This run uses the IHP SG13G2 PDK with a modified .lib file. The gates' delay, capacitance and power values were changed, so the results differ from those of the original IHP SG13G2. The other PDK files (.lef, .gds, wire RC) are unchanged.

`config.mk`:
```
export PLATFORM = ihp-sg13g2
export DESIGN_NAME = fp_unit_arbiter
export DESIGN_NICKNAME = d
export VERILOG_FILES = /design/src/rtl/fp_arb_pkg.sv /design/src/rtl/fp_slot_reservation.sv /design/src/rtl/fp_unit_arbiter.sv
export SDC_FILE = /design/constraint.sdc
export NUM_CORES = 1
export LEC_CHECK = 0
export BUFFER_PORTS_ARGS = -buffer_cell sg13g2_buf_2
export CAP_MARGIN = 30
export CORE_ASPECT_RATIO = 0.9
export CORE_UTILIZATION = 35
export DETAILED_ROUTE_END_ITERATION = 12
export GPL_TIMING_DRIVEN = 0
export HOLD_SLACK_MARGIN = 0.1
export LIB_FILES = /design/modified/sg13g2_stdcell_typ_1p20V_25C.lib
export SLEW_MARGIN = 10
export SYNTH_ARGS = -nofsm -noshare
export SYNTH_HDL_FRONTEND = slang
export SYNTH_SLANG_ARGS = --single-unit
```
`constraint.sdc`:
```
create_clock -name clk -period 1.89 [get_ports clk]
set_clock_uncertainty 0.05 [all_clocks]
set_input_delay 0.0945 -clock clk [delete_from_list [all_inputs] [get_ports clk]]
set_output_delay 0.0945 -clock clk [all_outputs]
set_load 0.01 [all_outputs]
```
`src/rtl/fp_arb_pkg.sv`:
```
// Op encodings, default unit latencies and reservation-pipe depth helper
// shared by the FP unit arbiter and its slot reservation pipe.
package fp_arb_pkg;

  typedef enum logic [1:0] {
    OP_DIV = 2'd0,
    OP_MUL = 2'd1,
    OP_SUB = 2'd2,
    OP_RSV = 2'd3
  } fp_op_e;

  localparam int DEF_DIV_LAT = 6;
  localparam int DEF_MUL_LAT = 5;
  localparam int DEF_SUB_LAT = 7;

  // Pipe depth: the longest unit latency plus one lookahead slot for the eligibility check.
  function automatic int fp_maxl(input int div_lat, input int mul_lat, input int sub_lat);
    int mx;
    mx = div_lat;
    if (mul_lat > mx) mx = mul_lat;
    if (sub_lat > mx) mx = sub_lat;
    return mx + 1;
  endfunction

endpackage

```
`src/rtl/fp_slot_reservation.sv`:
```
// Result-bus slot pipe: bit k set means a result returns k cycles from now.
// Shifts every cycle; an insert lands at index ins_lat_i of the shifted pipe.
module fp_slot_reservation
  import fp_arb_pkg::*;
#(
  parameter int MAXL = 8,
  parameter int LW   = $clog2(MAXL + 1)
) (
  input  logic               clk,
  input  logic               rst_i,
  input  logic [1:0][LW-1:0] qry_lat_i,
  output logic [1:0]         qry_free_o,
  input  logic               ins_vld_i,
  input  logic [LW-1:0]      ins_lat_i,
  input  logic               ins_tag_i,
  input  fp_op_e             ins_op_i,
  output logic               head_vld_o,
  output logic               head_tag_o,
  output fp_op_e             head_op_o,
  output logic               any_vld_o
);

  logic [MAXL:0]      resv_q, resv_d;
  logic [MAXL:0]      tag_q, tag_d;
  logic [MAXL:0][1:0] op_q, op_d;

  always_comb begin
    resv_d = resv_q >> 1;
    tag_d  = tag_q >> 1;
    op_d   = op_q >> 2;
    for (int k = 0; k <= MAXL; k++) begin
      if (ins_vld_i && (ins_lat_i == LW'(k))) begin
        resv_d[k] = 1'b1;
        tag_d[k]  = ins_tag_i;
        op_d[k]   = ins_op_i;
      end
    end
  end

  // A slot at latency L is free when bit L+1 is clear, since that bit shifts into L this edge.
  always_comb begin
    qry_free_o = '1;
    for (int j = 0; j < 2; j++) begin
      for (int k = 0; k < MAXL; k++) begin
        if ((qry_lat_i[j] == LW'(k)) && resv_q[k+1]) qry_free_o[j] = 1'b0;
      end
    end
  end

  always_ff @(posedge clk) begin
    if (rst_i) begin
      resv_q <= '0;
      tag_q  <= '0;
      op_q   <= '0;
    end else begin
      resv_q <= resv_d;
      tag_q  <= tag_d;
      op_q   <= op_d;
    end
  end

  assign head_vld_o = resv_q[0];
  assign head_tag_o = tag_q[0];
  assign head_op_o  = fp_op_e'(op_q[0]);
  assign any_vld_o  = |resv_q;

endmodule

```
`src/rtl/fp_unit_arbiter.sv`:
```
// Shares pipelined div/mul/sub units between two requesters; result L+1 cycles after fire.
// A requester stalls (ready low) until its unit's completion slot on the result bus is free.
module fp_unit_arbiter
  import fp_arb_pkg::*;
#(
  parameter int W       = 32,
  parameter int DIV_LAT = DEF_DIV_LAT,
  parameter int MUL_LAT = DEF_MUL_LAT,
  parameter int SUB_LAT = DEF_SUB_LAT
) (
  input  logic         clk,
  input  logic         program_reset,
  input  logic [1:0]   rq_valid,
  output logic [1:0]   rq_ready,
  input  logic [1:0]   rq0_op,
  input  logic [1:0]   rq1_op,
  input  logic [W-1:0] rq0_a,
  input  logic [W-1:0] rq0_b,
  input  logic [W-1:0] rq1_a,
  input  logic [W-1:0] rq1_b,
  output logic [W-1:0] divider_a,
  output logic [W-1:0] divider_b,
  output logic [W-1:0] multiplier_a,
  output logic [W-1:0] multiplier_b,
  output logic [W-1:0] subtractor_a,
  output logic [W-1:0] subtractor_b,
  input  logic [W-1:0] divider_r,
  input  logic [W-1:0] multiplier_r,
  input  logic [W-1:0] subtractor_r,
  output logic         res_valid,
  output logic         res_tag,
  output logic [1:0]   res_op,
  output logic [W-1:0] res_data,
  output logic         illegal_op,
  output logic         busy
);

  localparam int MAXL = fp_maxl(DIV_LAT, MUL_LAT, SUB_LAT);
  localparam int LW   = $clog2(MAXL + 1);

  function automatic logic [LW-1:0] lat_of(input fp_op_e op);
    case (op)
      OP_DIV:  return LW'(DIV_LAT);
      OP_MUL:  return LW'(MUL_LAT);
      OP_SUB:  return LW'(SUB_LAT);
      default: return '0;
    endcase
  endfunction

  fp_op_e             req_op [2];
  logic [1:0][LW-1:0] qry_lat;
  logic [1:0]         qry_free, elig, grant;
  logic               fire, rr_q, rr_d, illegal_q, illegal_d;
  fp_op_e             sel_op, head_op;
  logic [W-1:0]       sel_a, sel_b;
  logic [W-1:0]       div_a_q, div_a_d, div_b_q, div_b_d;
  logic [W-1:0]       mul_a_q, mul_a_d, mul_b_q, mul_b_d;
  logic [W-1:0]       sub_a_q, sub_a_d, sub_b_q, sub_b_d;
  logic               head_vld, head_tag, any_vld;

  assign req_op[0] = fp_op_e'(rq0_op);
  assign req_op[1] = fp_op_e'(rq1_op);

  always_comb begin
    for (int i = 0; i < 2; i++) begin
      qry_lat[i] = lat_of(req_op[i]);
      elig[i]    = rq_valid[i] && !program_reset && ((req_op[i] == OP_RSV) || qry_free[i]);
    end
  end

  // rr_q names the requester that wins when both are eligible.
  assign grant[0] = elig[0] && (!elig[1] || !rr_q);
  assign grant[1] = elig[1] && (!elig[0] ||  rr_q);
  assign rq_ready = grant;
  assign fire     = |grant;

  always_comb begin
    sel_op    = grant[1] ? req_op[1] : req_op[0];
    sel_a     = grant[1] ? rq1_a : rq0_a;
    sel_b     = grant[1] ? rq1_b : rq0_b;
    rr_d      = fire ? grant[0] : rr_q;
    illegal_d = fire && (sel_op == OP_RSV);
    div_a_d   = div_a_q;
    div_b_d   = div_b_q;
    mul_a_d   = mul_a_q;
    mul_b_d   = mul_b_q;
    sub_a_d   = sub_a_q;
    sub_b_d   = sub_b_q;
    if (fire) begin
      case (sel_op)
        OP_DIV:  begin div_a_d = sel_a; div_b_d = sel_b; end
        OP_MUL:  begin mul_a_d = sel_a; mul_b_d = sel_b; end
        OP_SUB:  begin sub_a_d = sel_a; sub_b_d = sel_b; end
        default: ;
      endcase
    end
  end

  always_ff @(posedge clk) begin
    if (program_reset) begin
      rr_q      <= 1'b0;
      illegal_q <= 1'b0;
      div_a_q   <= '0;
      div_b_q   <= '0;
      mul_a_q   <= '0;
      mul_b_q   <= '0;
      sub_a_q   <= '0;
      sub_b_q   <= '0;
    end else begin
      rr_q      <= rr_d;
      illegal_q <= illegal_d;
      div_a_q   <= div_a_d;
      div_b_q   <= div_b_d;
      mul_a_q   <= mul_a_d;
      mul_b_q   <= mul_b_d;
      sub_a_q   <= sub_a_d;
      sub_b_q   <= sub_b_d;
    end
  end

  fp_slot_reservation #(.MAXL(MAXL), .LW(LW)) u_resv (
    .clk        (clk),
    .rst_i      (program_reset),
    .qry_lat_i  (qry_lat),
    .qry_free_o (qry_free),
    .ins_vld_i  (fire && (sel_op != OP_RSV)),
    .ins_lat_i  (lat_of(sel_op)),
    .ins_tag_i  (grant[1]),
    .ins_op_i   (sel_op),
    .head_vld_o (head_vld),
    .head_tag_o (head_tag),
    .head_op_o  (head_op),
    .any_vld_o  (any_vld)
  );

  always_comb begin
    case (head_op)
      OP_DIV:  res_data = divider_r;
      OP_MUL:  res_data = multiplier_r;
      OP_SUB:  res_data = subtractor_r;
      default: res_data = '0;
    endcase
  end

  assign res_valid    = head_vld && !program_reset;
  assign res_tag      = head_tag;
  assign res_op       = head_op;
  assign illegal_op   = illegal_q;
  assign busy         = any_vld;
  assign divider_a    = div_a_q;
  assign divider_b    = div_b_q;
  assign multiplier_a = mul_a_q;
  assign multiplier_b = mul_b_q;
  assign subtractor_a = sub_a_q;
  assign subtractor_b = sub_b_q;

endmodule

```
`ihp-sg13g2_excerpts/config.mk`:
```
# Some lines of ihp-sg13g2/config.mk
# The design's config.mk overrides what is set with ?=.
export DONT_USE_CELLS += \
sg13g2_lgcp_1 \
sg13g2_sighold \
sg13g2_slgcp_1 \
sg13g2_dfrbp_2
export MIN_ROUTING_LAYER    ?= Metal2
export MAX_ROUTING_LAYER    ?= Metal5
```
`ihp-sg13g2_excerpts/tech.lef`:
```
# Some lines of ihp-sg13g2/lef/sg13g2_tech.lef
LAYER Metal1
  TYPE ROUTING ;
  DIRECTION HORIZONTAL ;
  PITCH 0.42 ;
  WIDTH 0.16 ;
END Metal1
LAYER Metal2
  TYPE ROUTING ;
  DIRECTION VERTICAL ;
  PITCH 0.48 ;
  WIDTH 0.20 ;
END Metal2
LAYER Metal3
  TYPE ROUTING ;
  DIRECTION HORIZONTAL ;
  PITCH 0.42 ;
  WIDTH 0.20 ;
END Metal3
LAYER Metal4
  TYPE ROUTING ;
  DIRECTION VERTICAL ;
  PITCH 0.48 ;
  WIDTH 0.20 ;
END Metal4
LAYER Metal5
  TYPE ROUTING ;
  DIRECTION HORIZONTAL ;
  PITCH 0.42 ;
  WIDTH 0.20 ;
END Metal5
# Some lines of ihp-sg13g2/lef/sg13g2_stdcell.lef
SITE CoreSite
  CLASS CORE ;
  SIZE 0.48 BY 3.78 ;
END CoreSite
```
`ihp-sg13g2_excerpts/setRC.tcl`:
```
# Some lines of ihp-sg13g2/setRC.tcl
# Resistance in kohm and capacitance in pF, per um of wire. Final timing uses extracted values instead.
set_layer_rc -layer Metal2 -resistance 2.53519E-03 -capacitance 1.69121E-04
set_layer_rc -layer Metal3 -resistance 1.54329E-03 -capacitance 1.82832E-04
set_layer_rc -layer Metal4 -resistance 6.31424E-04 -capacitance 1.66454E-04
set_layer_rc -layer Metal5 -resistance 6.84051E-04 -capacitance 8.57431E-05
set_wire_rc -signal -resistance 2.07259E-03 -capacitance 1.73072E-04
set_wire_rc -clock -resistance 2.48603E-03 -capacitance 1.44812E-04
```
`ihp-sg13g2_excerpts/modified/cells.lib`:
```
/* Modified .lib (not the original IHP SG13G2 values) */
/* Excerpt of the modified library that the flow read. It holds, for a selection of cell families,
   the type with the most total area after synthesis of run 1. Some cells of the worst setup path
   after synthesis of run 1 are included. Some of that path's arcs have their delay table, with only
   the index points near the path's slews and loads. Of an arc's conditions, only those that set its
   delay on the path are kept. Further tables are examples, with their first few index points only.
   Other cells, attributes and tables are omitted. */
/* /design/modified/sg13g2_stdcell_typ_1p20V_25C.lib (modified) */
library (sg13g2_stdcell_typ_1p20V_25C) {
  delay_model : table_lookup;
  capacitive_load_unit (1,pf);
  leakage_power_unit : "1pW";
  time_unit : "1ns";
  voltage_unit : "1V";
  nom_voltage : 1.2;
  power_lut_template (POWER_7x7ds1) {
    variable_1 : input_transition_time;
    variable_2 : total_output_net_capacitance;
  }
  lu_table_template (TIMING_DELAY_7x7ds1) {
    variable_1 : input_net_transition;
    variable_2 : total_output_net_capacitance;
  }
  power_lut_template (passive_POWER_7x1ds1) {
    variable_1 : input_transition_time;
  }
  cell (sg13g2_a21o_1) {
    area : 12.7008;
    pin (X) {
      direction : "output";
      function : "((A1*A2)+B1)";
      timing () {
        related_pin : "B1";
        timing_sense : positive_unate;
        timing_type : combinational;
        when : "(A1 * !A2)";
        cell_fall (TIMING_DELAY_7x7ds1) {
          index_1 ("0.0186, 0.0966");
          index_2 ("0.001, 0.0234, 0.039");
          values ( \
            "0.14152, 0.242962, 0.299401", \
            "0.192404, 0.29443, 0.351368" \
          );
        }
      }
    }
    pin (A1) {
      direction : "input";
      capacitance : 0.00260888;
    }
    pin (A2) {
      direction : "input";
      capacitance : 0.00269505;
    }
    pin (B1) {
      direction : "input";
      capacitance : 0.00252636;
    }
  }
  cell (sg13g2_a21oi_1) {
    area : 9.072;
    cell_leakage_power : 81.2787;
    pin (Y) {
      direction : "output";
      function : "!((A1*A2)+B1)";
    }
    pin (A1) {
      direction : "input";
      capacitance : 0.00289336;
    }
    pin (A2) {
      direction : "input";
      capacitance : 0.00292751;
    }
    pin (B1) {
      direction : "input";
      capacitance : 0.00276316;
    }
  }
  cell (sg13g2_and2_1) {
    area : 9.072;
    cell_leakage_power : 125.225;
    pin (X) {
      direction : "output";
      function : "(A*B)";
      timing () {
        related_pin : "A";
        timing_sense : positive_unate;
        timing_type : combinational;
        cell_rise (TIMING_DELAY_7x7ds1) {
          index_1 ("0.0186, 0.0966");
          index_2 ("0.001, 0.0234, 0.039");
          values ( \
            "0.100772, 0.205325, 0.271753", \
            "0.149701, 0.255732, 0.322045" \
          );
        }
      }
    }
    pin (A) {
      direction : "input";
      capacitance : 0.00274596;
    }
    pin (B) {
      direction : "input";
      capacitance : 0.00273901;
    }
  }
  cell (sg13g2_buf_1) {
    area : 7.2576;
    cell_leakage_power : 113.627;
    pin (X) {
      direction : "output";
      function : "A";
    }
    pin (A) {
      direction : "input";
      capacitance : 0.00276134;
    }
  }
  cell (sg13g2_buf_2) {
    area : 9.072;
    pin (X) {
      direction : "output";
      function : "A";
      timing () {
        related_pin : "A";
        timing_sense : positive_unate;
        timing_type : combinational;
        cell_rise (TIMING_DELAY_7x7ds1) {
          index_1 ("0.0186, 0.0966, 0.174");
          index_2 ("0.001, 0.0468, 0.078");
          values ( \
            "0.0723281, 0.162801, 0.219257", \
            "0.120626, 0.212493, 0.268888", \
            "0.151876, 0.245653, 0.302135" \
          );
        }
      }
    }
    pin (A) {
      direction : "input";
      capacitance : 0.0031955;
    }
  }
  cell (sg13g2_dfrbpq_1) {
    area : 48.9888;
    cell_leakage_power : 321.625;
    pin (Q) {
      direction : "output";
      function : "IQ";
      timing () {
        related_pin : "CLK";
        timing_sense : non_unate;
        timing_type : rising_edge;
        cell_rise (TIMING_DELAY_7x7ds1) {
          index_1 ("0.0186, 0.0966, 0.174");
          index_2 ("0.001, 0.0234");
          values ( \
            "0.165691, 0.234849", \
            "0.205516, 0.275284", \
            "0.232725, 0.302365" \
          );
        }
      }
    }
    pin (CLK) {
      direction : "input";
      capacitance : 0.00307434;
      internal_power () {
        rise_power (passive_POWER_7x1ds1) {
          index_1 ("0.0186, 0.0966, 0.174");
          values ( \
            "0.0150236, 0.0144983, 0.0145342" \
          );
        }
      }
    }
    pin (D) {
      direction : "input";
      capacitance : 0.00157578;
    }
    pin (RESET_B) {
      direction : "input";
      capacitance : 0.00564619;
    }
    ff (IQ,IQN) {
      clear : "RESET_B'";
      clocked_on : "CLK";
      next_state : "D";
    }
  }
  cell (sg13g2_inv_1) {
    area : 5.4432;
    cell_leakage_power : 33.3917;
    pin (Y) {
      direction : "output";
      function : "!(A)";
    }
    pin (A) {
      direction : "input";
      capacitance : 0.00321154;
    }
  }
  cell (sg13g2_inv_4) {
    area : 10.8864;
    pin (Y) {
      direction : "output";
      function : "!(A)";
      timing () {
        related_pin : "A";
        timing_sense : negative_unate;
        timing_type : combinational;
        cell_fall (TIMING_DELAY_7x7ds1) {
          index_1 ("0.0186, 0.0966");
          index_2 ("0.001, 0.0936");
          values ( \
            "0.0209813, 0.0930274", \
            "0.0412546, 0.151803" \
          );
        }
      }
    }
    pin (A) {
      direction : "input";
      capacitance : 0.0125676;
    }
  }
  cell (sg13g2_mux2_1) {
    area : 18.144;
    cell_leakage_power : 226.632;
    pin (X) {
      direction : "output";
      function : "(!S*A0)+(S*A1)";
      internal_power () {
        related_pin : "S";
        rise_power (POWER_7x7ds1) {
          index_1 ("0.0186, 0.0966");
          index_2 ("0.001, 0.0234");
          values ( \
            "0.0107106, 0.0111597", \
            "0.0106028, 0.0110291" \
          );
        }
      }
    }
    pin (A0) {
      direction : "input";
      capacitance : 0.00241908;
    }
    pin (A1) {
      direction : "input";
      capacitance : 0.00250961;
    }
    pin (S) {
      direction : "input";
      capacitance : 0.00439377;
    }
  }
  cell (sg13g2_mux2_2) {
    area : 19.9584;
    pin (X) {
      direction : "output";
      function : "(!S*A0)+(S*A1)";
      timing () {
        related_pin : "S";
        timing_sense : positive_unate;
        timing_type : combinational;
        when : "(!A0 * A1)";
        cell_fall (TIMING_DELAY_7x7ds1) {
          index_1 ("0.0186, 0.0966, 0.174");
          index_2 ("0.001, 0.0468, 0.078");
          values ( \
            "0.131946, 0.21226, 0.250742", \
            "0.163996, 0.244303, 0.2831", \
            "0.188682, 0.270062, 0.308935" \
          );
        }
      }
    }
    pin (A0) {
      direction : "input";
      capacitance : 0.00241171;
    }
    pin (A1) {
      direction : "input";
      capacitance : 0.00250148;
    }
    pin (S) {
      direction : "input";
      capacitance : 0.0043867;
    }
  }
  cell (sg13g2_nand2_1) {
    area : 7.2576;
    cell_leakage_power : 83.683;
    pin (Y) {
      direction : "output";
      function : "!(A*B)";
    }
    pin (A) {
      direction : "input";
      capacitance : 0.00251076;
    }
    pin (B) {
      direction : "input";
      capacitance : 0.00259096;
    }
  }
  cell (sg13g2_nand2_2) {
    area : 10.8864;
    pin (Y) {
      direction : "output";
      function : "!(A*B)";
      timing () {
        related_pin : "B";
        timing_sense : negative_unate;
        timing_type : combinational;
        cell_rise (TIMING_DELAY_7x7ds1) {
          index_1 ("0.0186, 0.0966, 0.174");
          index_2 ("0.001, 0.0468");
          values ( \
            "0.048487, 0.17794", \
            "0.0960822, 0.263003", \
            "0.120563, 0.331051" \
          );
        }
      }
    }
    pin (A) {
      direction : "input";
      capacitance : 0.00486471;
    }
    pin (B) {
      direction : "input";
      capacitance : 0.00497042;
    }
  }
  cell (sg13g2_nand2b_2) {
    area : 14.5152;
    pin (Y) {
      direction : "output";
      function : "!(!A_N*B)";
      timing () {
        related_pin : "A_N";
        timing_sense : positive_unate;
        timing_type : combinational;
        cell_fall (TIMING_DELAY_7x7ds1) {
          index_1 ("0.0186, 0.0966, 0.174");
          index_2 ("0.001, 0.0468");
          values ( \
            "0.165901, 0.370819", \
            "0.241102, 0.446463", \
            "0.292622, 0.50051" \
          );
        }
      }
    }
    pin (A_N) {
      direction : "input";
      capacitance : 0.00191372;
    }
    pin (B) {
      direction : "input";
      capacitance : 0.00488562;
    }
  }
  cell (sg13g2_nor2b_1) {
    area : 9.072;
    cell_leakage_power : 117.232;
    pin (Y) {
      direction : "output";
      function : "!(A+!B_N)";
      timing () {
        related_pin : "A";
        timing_sense : negative_unate;
        timing_type : combinational;
        cell_rise (TIMING_DELAY_7x7ds1) {
          index_1 ("0.0186, 0.0966");
          index_2 ("0.001, 0.0234, 0.039");
          values ( \
            "0.0392074, 0.186578, 0.286664", \
            "0.0646621, 0.22573, 0.325944" \
          );
        }
      }
      internal_power () {
        related_pin : "B_N";
        rise_power (POWER_7x7ds1) {
          index_1 ("0.0186, 0.0966, 0.174");
          index_2 ("0.001, 0.0234");
          values ( \
            "0.00868802, 0.00902107", \
            "0.00848964, 0.00891594", \
            "0.00842323, 0.00881478" \
          );
        }
      }
    }
    pin (A) {
      direction : "input";
      capacitance : 0.00321583;
    }
    pin (B_N) {
      direction : "input";
      capacitance : 0.00249252;
    }
  }
  cell (sg13g2_o21ai_1) {
    area : 9.072;
    cell_leakage_power : 82.316;
    pin (Y) {
      direction : "output";
      function : "!((A1+A2)*B1)";
      timing () {
        related_pin : "A2";
        timing_sense : negative_unate;
        timing_type : combinational;
        cell_rise (TIMING_DELAY_7x7ds1) {
          index_1 ("0.0186, 0.0966, 0.174");
          index_2 ("0.001, 0.0234");
          values ( \
            "0.0918196, 0.339691", \
            "0.137999, 0.395627", \
            "0.170411, 0.450268" \
          );
        }
      }
    }
    pin (A1) {
      direction : "input";
      capacitance : 0.00414701;
    }
    pin (A2) {
      direction : "input";
      capacitance : 0.00410894;
    }
    pin (B1) {
      direction : "input";
      capacitance : 0.00394784;
    }
  }
  cell (sg13g2_or3_1) {
    area : 12.7008;
    cell_leakage_power : 110.95;
    pin (X) {
      direction : "output";
      function : "(A+B+C)";
      timing () {
        related_pin : "A";
        timing_sense : positive_unate;
        timing_type : combinational;
        cell_rise (TIMING_DELAY_7x7ds1) {
          index_1 ("0.0186, 0.0966, 0.174");
          index_2 ("0.001, 0.0234");
          values ( \
            "0.126531, 0.259106", \
            "0.206666, 0.340015", \
            "0.261148, 0.396637" \
          );
        }
      }
    }
    pin (A) {
      direction : "input";
      capacitance : 0.00210133;
    }
    pin (B) {
      direction : "input";
      capacitance : 0.00204738;
    }
    pin (C) {
      direction : "input";
      capacitance : 0.00194649;
    }
  }
  cell (sg13g2_tiehi) {
    area : 7.2576;
    cell_leakage_power : 47.0335;
    pin (L_HI) {
      direction : "output";
      function : "1";
    }
  }
}
```
The following results are with the modified .lib, not the original.
Use of the excerpt's cells after synthesis of run 1
{"lib_cell": "dfrbpq_1", "count": 226, "total_area_um2": 11071.5}
{"lib_cell": "mux2_1", "count": 195, "total_area_um2": 3538.1}
{"lib_cell": "nor2b_1", "count": 247, "total_area_um2": 2240.8}
{"lib_cell": "nand2_1", "count": 165, "total_area_um2": 1197.5}
{"lib_cell": "a21oi_1", "count": 106, "total_area_um2": 961.6}
{"lib_cell": "buf_1", "count": 53, "total_area_um2": 384.7}
{"lib_cell": "o21ai_1", "count": 35, "total_area_um2": 317.5}
{"lib_cell": "buf_2", "count": 16, "total_area_um2": 145.2}
{"lib_cell": "inv_1", "count": 12, "total_area_um2": 65.3}
{"lib_cell": "nand2b_2", "count": 2, "total_area_um2": 29.0}
{"lib_cell": "a21o_1", "count": 2, "total_area_um2": 25.4}
{"lib_cell": "mux2_2", "count": 1, "total_area_um2": 20.0}
{"lib_cell": "and2_1", "count": 2, "total_area_um2": 18.1}
{"lib_cell": "or3_1", "count": 1, "total_area_um2": 12.7}
{"lib_cell": "inv_4", "count": 1, "total_area_um2": 10.9}
{"lib_cell": "nand2_2", "count": 1, "total_area_um2": 10.9}
{"lib_cell": "tiehi", "count": 1, "total_area_um2": 7.3}
{"lib_cell": "types not in the excerpt (11)", "count": 38, "total_area_um2": 542.5}
{"lib_cell": "total", "count": 1104, "total_area_um2": 20598.8}

Slew, load and delay along the worst setup path after synthesis of run 1
Ideal clock, no wire load.
{"block": "synth_launch", "path_kind": "input to register", "input_arrival_ns": 0.0945}
{"lib_cell": "buf_8", "pins": "A to X", "edge_in_out": "fall to fall", "input_slew_ns": 0.0000, "fanout": 7, "output_load_pF": 0.0178, "arc_delay_ns": 0.0775}
{"lib_cell": "nand2b_2", "pins": "A_N to Y", "edge_in_out": "fall to fall", "input_slew_ns": 0.0280, "fanout": 4, "output_load_pF": 0.0103, "arc_delay_ns": 0.2166}
{"lib_cell": "a21o_1", "pins": "B1 to X", "edge_in_out": "fall to fall", "input_slew_ns": 0.0913, "fanout": 2, "output_load_pF": 0.0066, "arc_delay_ns": 0.2144}
{"lib_cell": "o21ai_1", "pins": "A2 to Y", "edge_in_out": "fall to rise", "input_slew_ns": 0.0608, "fanout": 1, "output_load_pF": 0.0032, "arc_delay_ns": 0.1422}
{"lib_cell": "buf_2", "pins": "A to X", "edge_in_out": "rise to rise", "input_slew_ns": 0.1173, "fanout": 4, "output_load_pF": 0.0299, "arc_delay_ns": 0.1873}
{"lib_cell": "inv_4", "pins": "A to Y", "edge_in_out": "rise to fall", "input_slew_ns": 0.0947, "fanout": 6, "output_load_pF": 0.0233, "arc_delay_ns": 0.0671}
{"lib_cell": "mux2_2", "pins": "S to X", "edge_in_out": "fall to fall", "input_slew_ns": 0.0470, "fanout": 4, "output_load_pF": 0.0178, "arc_delay_ns": 0.1731}
{"lib_cell": "nand2_2", "pins": "B to Y", "edge_in_out": "fall to rise", "input_slew_ns": 0.0596, "fanout": 1, "output_load_pF": 0.0032, "arc_delay_ns": 0.0808}
{"lib_cell": "buf_2", "pins": "A to X", "edge_in_out": "rise to rise", "input_slew_ns": 0.0555, "fanout": 4, "output_load_pF": 0.0233, "arc_delay_ns": 0.1395}
{"lib_cell": "buf_8", "pins": "A to X", "edge_in_out": "rise to rise", "input_slew_ns": 0.0765, "fanout": 10, "output_load_pF": 0.0583, "arc_delay_ns": 0.1376}
{"lib_cell": "buf_8", "pins": "A to X", "edge_in_out": "rise to rise", "input_slew_ns": 0.0571, "fanout": 10, "output_load_pF": 0.0443, "arc_delay_ns": 0.1182}
{"lib_cell": "mux2_1", "pins": "S to X", "edge_in_out": "rise to fall", "input_slew_ns": 0.0476, "fanout": 1, "output_load_pF": 0.0016, "arc_delay_ns": 0.1558}
{"block": "synth_path_end", "t_arrival_ns": 1.8045, "required_time_ns": 1.7098, "setup_slack_ns": -0.0947}

The following results are with the modified .lib, not the original.
==> results of run 1 <==
[metrics by stage]
step	util [%]	area (um2)	setup slack (ns)	power, mW	TNS [ns]
after floorplan	-	22300	-0.0874	10.0	-4.68
after global placement	45.8	26500	-0.559	10.6	-95.81
after detailed placement	46.8	27100	-1.59	10.7	-229.07
after CTS	58.6	33900	-0.482	17.8	-77.15
after global routing	60.0	34800	-0.613	18.2	-100.40
final	60.0	34800	-0.489	17.9	-80.78
[synth_stat cells, types with 2 or more instances]
master,number
buf_2,16
buf_4,8
nor4_1,2
buf_8,10
nand2_1,165
inv_1,12
a21oi_2,2
nand2b_2,2
a21oi_1,106
a21o_1,2
dfrbpq_1,226
nor3_1,3
o21ai_1,35
nor2_1,7
nor2_2,2
mux2_1,195
buf_1,53
and2_1,2
nor2b_1,247
[cell type report]
cell class / instances / area [um2] / share of cell area (%)
buffer: 82 / 1690 / 4.85
clock buffer: 42 / 1710 / 4.92
inverter: 13 / 83.5 / 0.240
multi-input combinational: 776 / 9340 / 26.9
sequential: 226 / 11100 / 31.9
tie: 227 / 1650 / 4.74
timing repair buffer: 727 / 9210 / 26.5
[critical path, cell delays in order, from the launching register on]
cell and delay [ns]:
dfrbpq_2 0.20, mux2_1 0.15, a21o_1 0.22, o21ai_1 0.27, buf_2 0.22, inv_4 0.07
mux2_2 0.18, nand2_2 0.15, buf_8 0.16, buf_16 0.11, buf_16 0.11, buf_16 0.11
buf_16 0.11, mux2_1 0.14
[power by group]
part | internal, mW | total, mW | switching, mW
registers | 9.09 | 9.16 | 0.0646
clock network | 4.76 | 6.40 | 1.64
logic | 1.60 | 2.34 | 0.739
[cell families after synthesis]
family | share of synthesized area, %
DFF | 53.7
muxes | 17.3
AOI/OAI and AO/OA | 6.53
buffers and inverters | 4.65
and+or+nand+nor | 17.7
other | 0.0705
[worst max path at each step]
stage	endpoint	slack [ns]	depth (start not counted)
after floorplan	multiplier_a[22]	-0.09	12
after global placement	subtractor_a[21]	-0.56	11
after detailed placement	divider_a[18]	-1.59	13
after CTS	subtractor_a[11]	-0.48	13
after global routing	subtractor_a[12]	-0.61	13
final	multiplier_a[10]	-0.49	13
[layer usage]
layer	GRT usage (%)	vias to the layer above	part of all wire (%)	wire length (um)
Metal1	-	5595	-	-
Metal4	0.942	2	4.5	3120
Metal2	26.3	5125	49	33300
Metal3	18.8	341	47	32300
Metal5	0	-	0.0015	1
[flip-flops by register name, indices dropped and copies added (netlist names)]
signal / cells
divider_a: 32
divider_b: 32
multiplier_a: 32
multiplier_b: 32
subtractor_a: 32
subtractor_b: 32
u_resv.op_q: 14
u_resv.resv_q: 8
u_resv.tag_q: 8
u_resv.head_op_o: 2
illegal_op: 1
rr_q: 1
[what timing repair did]
action | 4_1_cts | 5_1_grt
hold buffers | 120 | 5
setup buffers | 54 | 20
endpoints found under the setup margin | 232 | 233
pin swaps | 77 | 54
gates resized for setup | 369 | 99
hold endpoints to repair | 183 | 10
==> reports/results.ini, run 1 <==
[timing]
rsz0062_at_grt=yes
hold_viol=0
worst_pin_slew_ns=0.418
finalSetupViolCount=203
drv_fanout=0
worst_slack_ns=-0.489
slew_violations=0
fin_crit_sh_pct=126
whs_ns=0.110
maxSlewHeadroom_pct=83.3
post-route-min-period_ns=2.38
clock.fmax_mhz=420

[routing]
drc_errors=0
wl_per_cell_um=32.8
firstDrtPassIters=4
ant_nets=0
wl_um=68700
dr_total_vias=11063
viasPerCell=5.29
drt_iter0_markers=637

[die]
rows=60
die_h_um=265
core_um2=57900
dieWidth_um=291
tap_cells=0
die_area_um2=77100
io_pins=464
initial_core_util_pct=35.6

[clock_network]
h-tree-depth=3
clk_latency_ns=0.43
root_buffer=buf_8
cts.sinks=226
clk_pin_slew_ns=0.04
clockBufferDepth=3
cts_tree=done
cts_buffers=38

[yosys]
synth-main-ff-cell=dfrbpq_1
syn_inst=1104
ys_ff_latch=226
yosys-top-cells-area=dfrbpq_1, mux2_1, nor2b_1
yosysTopAreaCell=dfrbpq_1
yosys_warnings=1
synth.top_cell.area_share_pct=53.7
syn_avg_cell_area_um2=18.7
seq_area_frac_synth_pct=53.7
yosysUniqueCellTypes=28
synth_area_um2=20600

[finish]
antenna_cells=0
finalNonFillerCells=2093
drive_gt1_share_pct=38.9
syn_to_final_growth_pct=68.7
layout.nets=2323
nFillCells=2829
layout_common_cells=buf_2, nor2b_1, tiehi
layout.cells.most_common=buf_2

[pwr]
ir_worst_vdd_v=0.00982
p_per_area_nw_per_um2=515
power.leakage_nw=1520

[placement]
port_buffers=462
place.gp.congestion=0.615
place_inst=1869
hpwl_um=51600

[worst_setup_path]
critPathMaxFanout=8
start_kind=flop
crit_start=u_resv.resv_q[6]
worstPathArrival_ns=2.62
crit_type=reg -> reg
end_kind=flop
required_ns=2.14
rr_worst_depth=13
r2r_slack_ns=-0.49
r2r-end=multiplier_a[10]
r2r_start=u_resv.resv_q[6]

[global_routing]
globalRouteOverflowTotal=0
grt_pass1_wl_um=96500
grt_usage_pct=11.3
grt_start_max_net_pins=11
antenna_found_initial=0
grt_pass1_vias=11471

[outcome]
outcome=finished with violations
violations=negative setup slack

[min_path]
holdCritStartpoint=rq1_a[14]
hold_end=multiplier_a[14]
hold_depth=4
hold_class=in -> reg

[flow_run]
maxCapViolCount=0

No activity file was read; power rests on OpenSTA's default activity.
==> run 2: changes to the inputs <==
--- a/config.mk
+++ b/config.mk
@@ -8,11 +8,13 @@
 export BUFFER_PORTS_ARGS = -buffer_cell sg13g2_buf_2
 export CAP_MARGIN = 30
 export CORE_ASPECT_RATIO = 0.9
-export CORE_UTILIZATION = 35
+export CORE_MARGIN = 20
+export CORE_UTILIZATION = 46
 export DETAILED_ROUTE_END_ITERATION = 12
 export GPL_TIMING_DRIVEN = 0
 export HOLD_SLACK_MARGIN = 0.1
 export LIB_FILES = /design/modified/sg13g2_stdcell_typ_1p20V_25C.lib
+export PLACE_DENSITY = 0.78
 export SLEW_MARGIN = 10
 export SYNTH_ARGS = -nofsm -noshare
 export SYNTH_HDL_FRONTEND = slang
The following results are with the modified .lib, not the original.
==> run 2 against run 1 <==
  * The run still ends with negative setup slack unresolved
  * Global-route usage increased by 3.4 points
  * Via count increased by 9.1%
  * Critical path depth increased by 1
  * Flip-flop and latch count unchanged
  * Setup slack got worse by 0.061 ns
  * Non-clock buffer count decreased by 9
  * Sequential power about the same
  * First-iteration DRC count increased by 35%
  * Cell area about the same
  * Sequential share of layout area about the same
  * Combinational power increased by 2%
  * Final cell count decreased by 0.43%
  * Critical endpoint is now subtractor_a[8]
==> reports/results.ini, run 2 (synthesis gave the netlist of run 1 again) <==
[outcome]
outcome=finished with violations
violations=negative setup slack

[clock_network]
clockBufferDepth=3  ; unchanged
clk_latency_ns=0.42  ; about the same
h-tree-depth=3  ; unchanged
clk_pin_slew_ns=0.04  ; about the same
root_buffer=buf_8
cts.sinks=226  ; unchanged
cts_tree=done
cts_buffers=38  ; unchanged

[global_routing]
grt_pass1_vias=11930  ; +4.0%
grt_pass1_wl_um=103000  ; +6.8%
antenna_found_initial=0  ; unchanged
globalRouteOverflowTotal=0  ; unchanged
grt_usage_pct=14.7  ; +3.4 points
grt_start_max_net_pins=11  ; unchanged

[finish]
antenna_cells=0  ; unchanged
finalNonFillerCells=2084  ; -0.43%
final_util_pct=79.5  ; +19 points
layout.cells.most_common=buf_2
nFillCells=1435  ; -49%
layout_common_cells=buf_2, nor2b_1, tiehi
layout.nets=2314  ; -0.39%
multi_input_area_um2=9350  ; +0.12%
drive_gt1_share_pct=39.7  ; +0.79 points
syn_to_final_growth_pct=68.9  ; about the same
final-seq-area_um2=11100  ; unchanged

[timing]
slew_violations=0  ; unchanged
whs_ns=0.124  ; +0.0136 ns
post-route-min-period_ns=2.44  ; +0.0614 ns
hold_viol=0  ; unchanged
finalSetupViolCount=204  ; +0.49%
worst_slack_ns=-0.550  ; -0.0614 ns
fin_crit_sh_pct=129  ; +3.2 points
maxSlewHeadroom_pct=83.0  ; -0.34 points
rsz0062_at_grt=yes
clock.fmax_mhz=410  ; -2.5%
drv_fanout=0  ; unchanged
worst_pin_slew_ns=0.426  ; +0.00860 ns

[routing]
drc_errors=0  ; unchanged
ant_nets=0  ; unchanged
drt_iter0_markers=861  ; +35%
viasPerCell=5.79  ; +9.6%
dr_total_vias=12074  ; +9.1%
wl_um=75400  ; +9.6%
wl_per_cell_um=36.2  ; +10%
firstDrtPassIters=4  ; unchanged

[pwr]
pwr-share-clk_pct=35.8  ; about the same
p_seq_share_pct=51.0  ; -0.2 points
pwr-share-comb_pct=13.3  ; +0.2 points
power.leakage_nw=850  ; -44%
switchingPower_mw=2.51  ; +2.9%
p_per_area_nw_per_um2=517  ; +0.30%
ir_worst_vdd_v=0.00672  ; -32%
switching_share_pct=14.0  ; +0.34 points
p_int_mw=15.5  ; about the same

[worst_setup_path]
crit_top_cell=buf_16
critPathMaxFanout=8  ; unchanged
path_cells=mux2_1 -> a21o_1 -> o21ai_1 -> buf_2 -> inv_4 -> buf_2 -> nor2_2 -> a21oi_2 -> buf_4 -> buf_16 -> buf_16 -> buf_16 -> buf_16 -> mux2_1
required_ns=2.13  ; about the same
slowest_stage=o21ai_1
start_kind=flop
end_kind=flop
cpPeakStageDelay_ns=0.26  ; about the same
worstPathArrival_ns=2.68  ; +0.06 ns
crit_type=reg -> reg

[placement]
port_buffers=462  ; unchanged
dp_slack_ns=-1.46  ; +0.132 ns
hpwl_um=50800  ; -1.5%
place.gp.congestion=0.677  ; +10%
place_inst=1869  ; unchanged

[die]
core_um2=43800  ; -24%
initial_core_util_pct=47.1  ; +11 points
die_h_um=241  ; -9.2%
tap_cells=0  ; unchanged
dieWidth_um=263  ; -9.5%
die_area_um2=63300  ; -18%
rows=52  ; -13%
io_pins=464  ; unchanged

[min_path]
hold_class=in -> reg

[flow_run]
maxCapViolCount=0  ; unchanged

## run 2: changes by cell type in the layout (fill, tap and decap cells not counted), moves of 3 or more
cell | before | now
buf_1 | 103 | 88
buf_2 | 475 | 480
nand2_2 | 94 | 102
nand2_1 | 72 | 64
dlygate4sd3_1 | 125 | 122
## run 2: worst paths after layout
| kind | start | endpoint | slack (ns) | depth (start not counted) |
|---|---|---|---|---|
| setup / recovery | u_resv.resv_q[6] | subtractor_a[8] | -0.55 | 14 |
| hold / removal | rq1_b[22] | multiplier_b[22] | 0.12 | 4 |
| setup reg to reg | u_resv.resv_q[6] | subtractor_a[8] | -0.55 | 14 |
| hold reg to reg | u_resv.op_q[4] | u_resv.op_q[2] | 0.23 | 1 |
## run 2: layout make-up
| type | count | share of cell area (%) |
|---|---|---|
| Clock buffer | 42 | 4.91 |
| Timing Repair Buffer | 718 | 26.2 |
| Tie cell | 227 | 4.74 |
| Inverter | 13 | 0.229 |
| Multi-Input combinational cell | 776 | 26.9 |
| Buffer | 82 | 5.17 |
| Sequential cell | 226 | 31.8 |
## run 2: repair_timing
action,4_1_cts,5_1_grt
setup buffers,46,19
endpoints found under the hold margin,176,3
gates resized for setup,380,98
pin swaps,82,33
endpoints found under the setup margin,231,234
hold buffers,120,2
cloned,0,0
## run 2: worst max-delay path, delay by kind of cell (launching register included)
family / cells / cell delay [ns]
DFF: 1 / 0.21
muxes: 2 / 0.29
and+or+nand+nor: 1 / 0.09
AOI/OAI and AO/OA: 3 / 0.63
buffers and inverters: 8 / 1.04
## run 2: through the flow
step | area [um2] | TNS, ns | total power [mW]
floorplan | 22300 | -4.68 | 10.0
global placement | 26500 | -78.80 | 10.6
detailed placement | 27100 | -209.43 | 10.7
global route | 34800 | -124.73 | 18.2
finish | 34800 | -95.59 | 18.0
CTS | 34100 | -72.14 | 17.8
## run 2: power groups by stage
stage	registers, mW	clock network, mW	logic [mW]
after floorplan	9.26	0	0.734
after global placement	9.24	0	1.37
after detailed placement	9.25	0	1.46
after CTS	9.15	6.39	2.21
after global routing	9.17	6.58	2.47
final	9.16	6.43	2.38
## run 2: routing by layer
metal,up-vias,track usage (%),wire length (um)
Metal5,-,0,29
Metal4,11,2.18,6080
Metal3,699,21.7,31200
Metal2,5793,36.9,38100
Metal1,5571,-,-
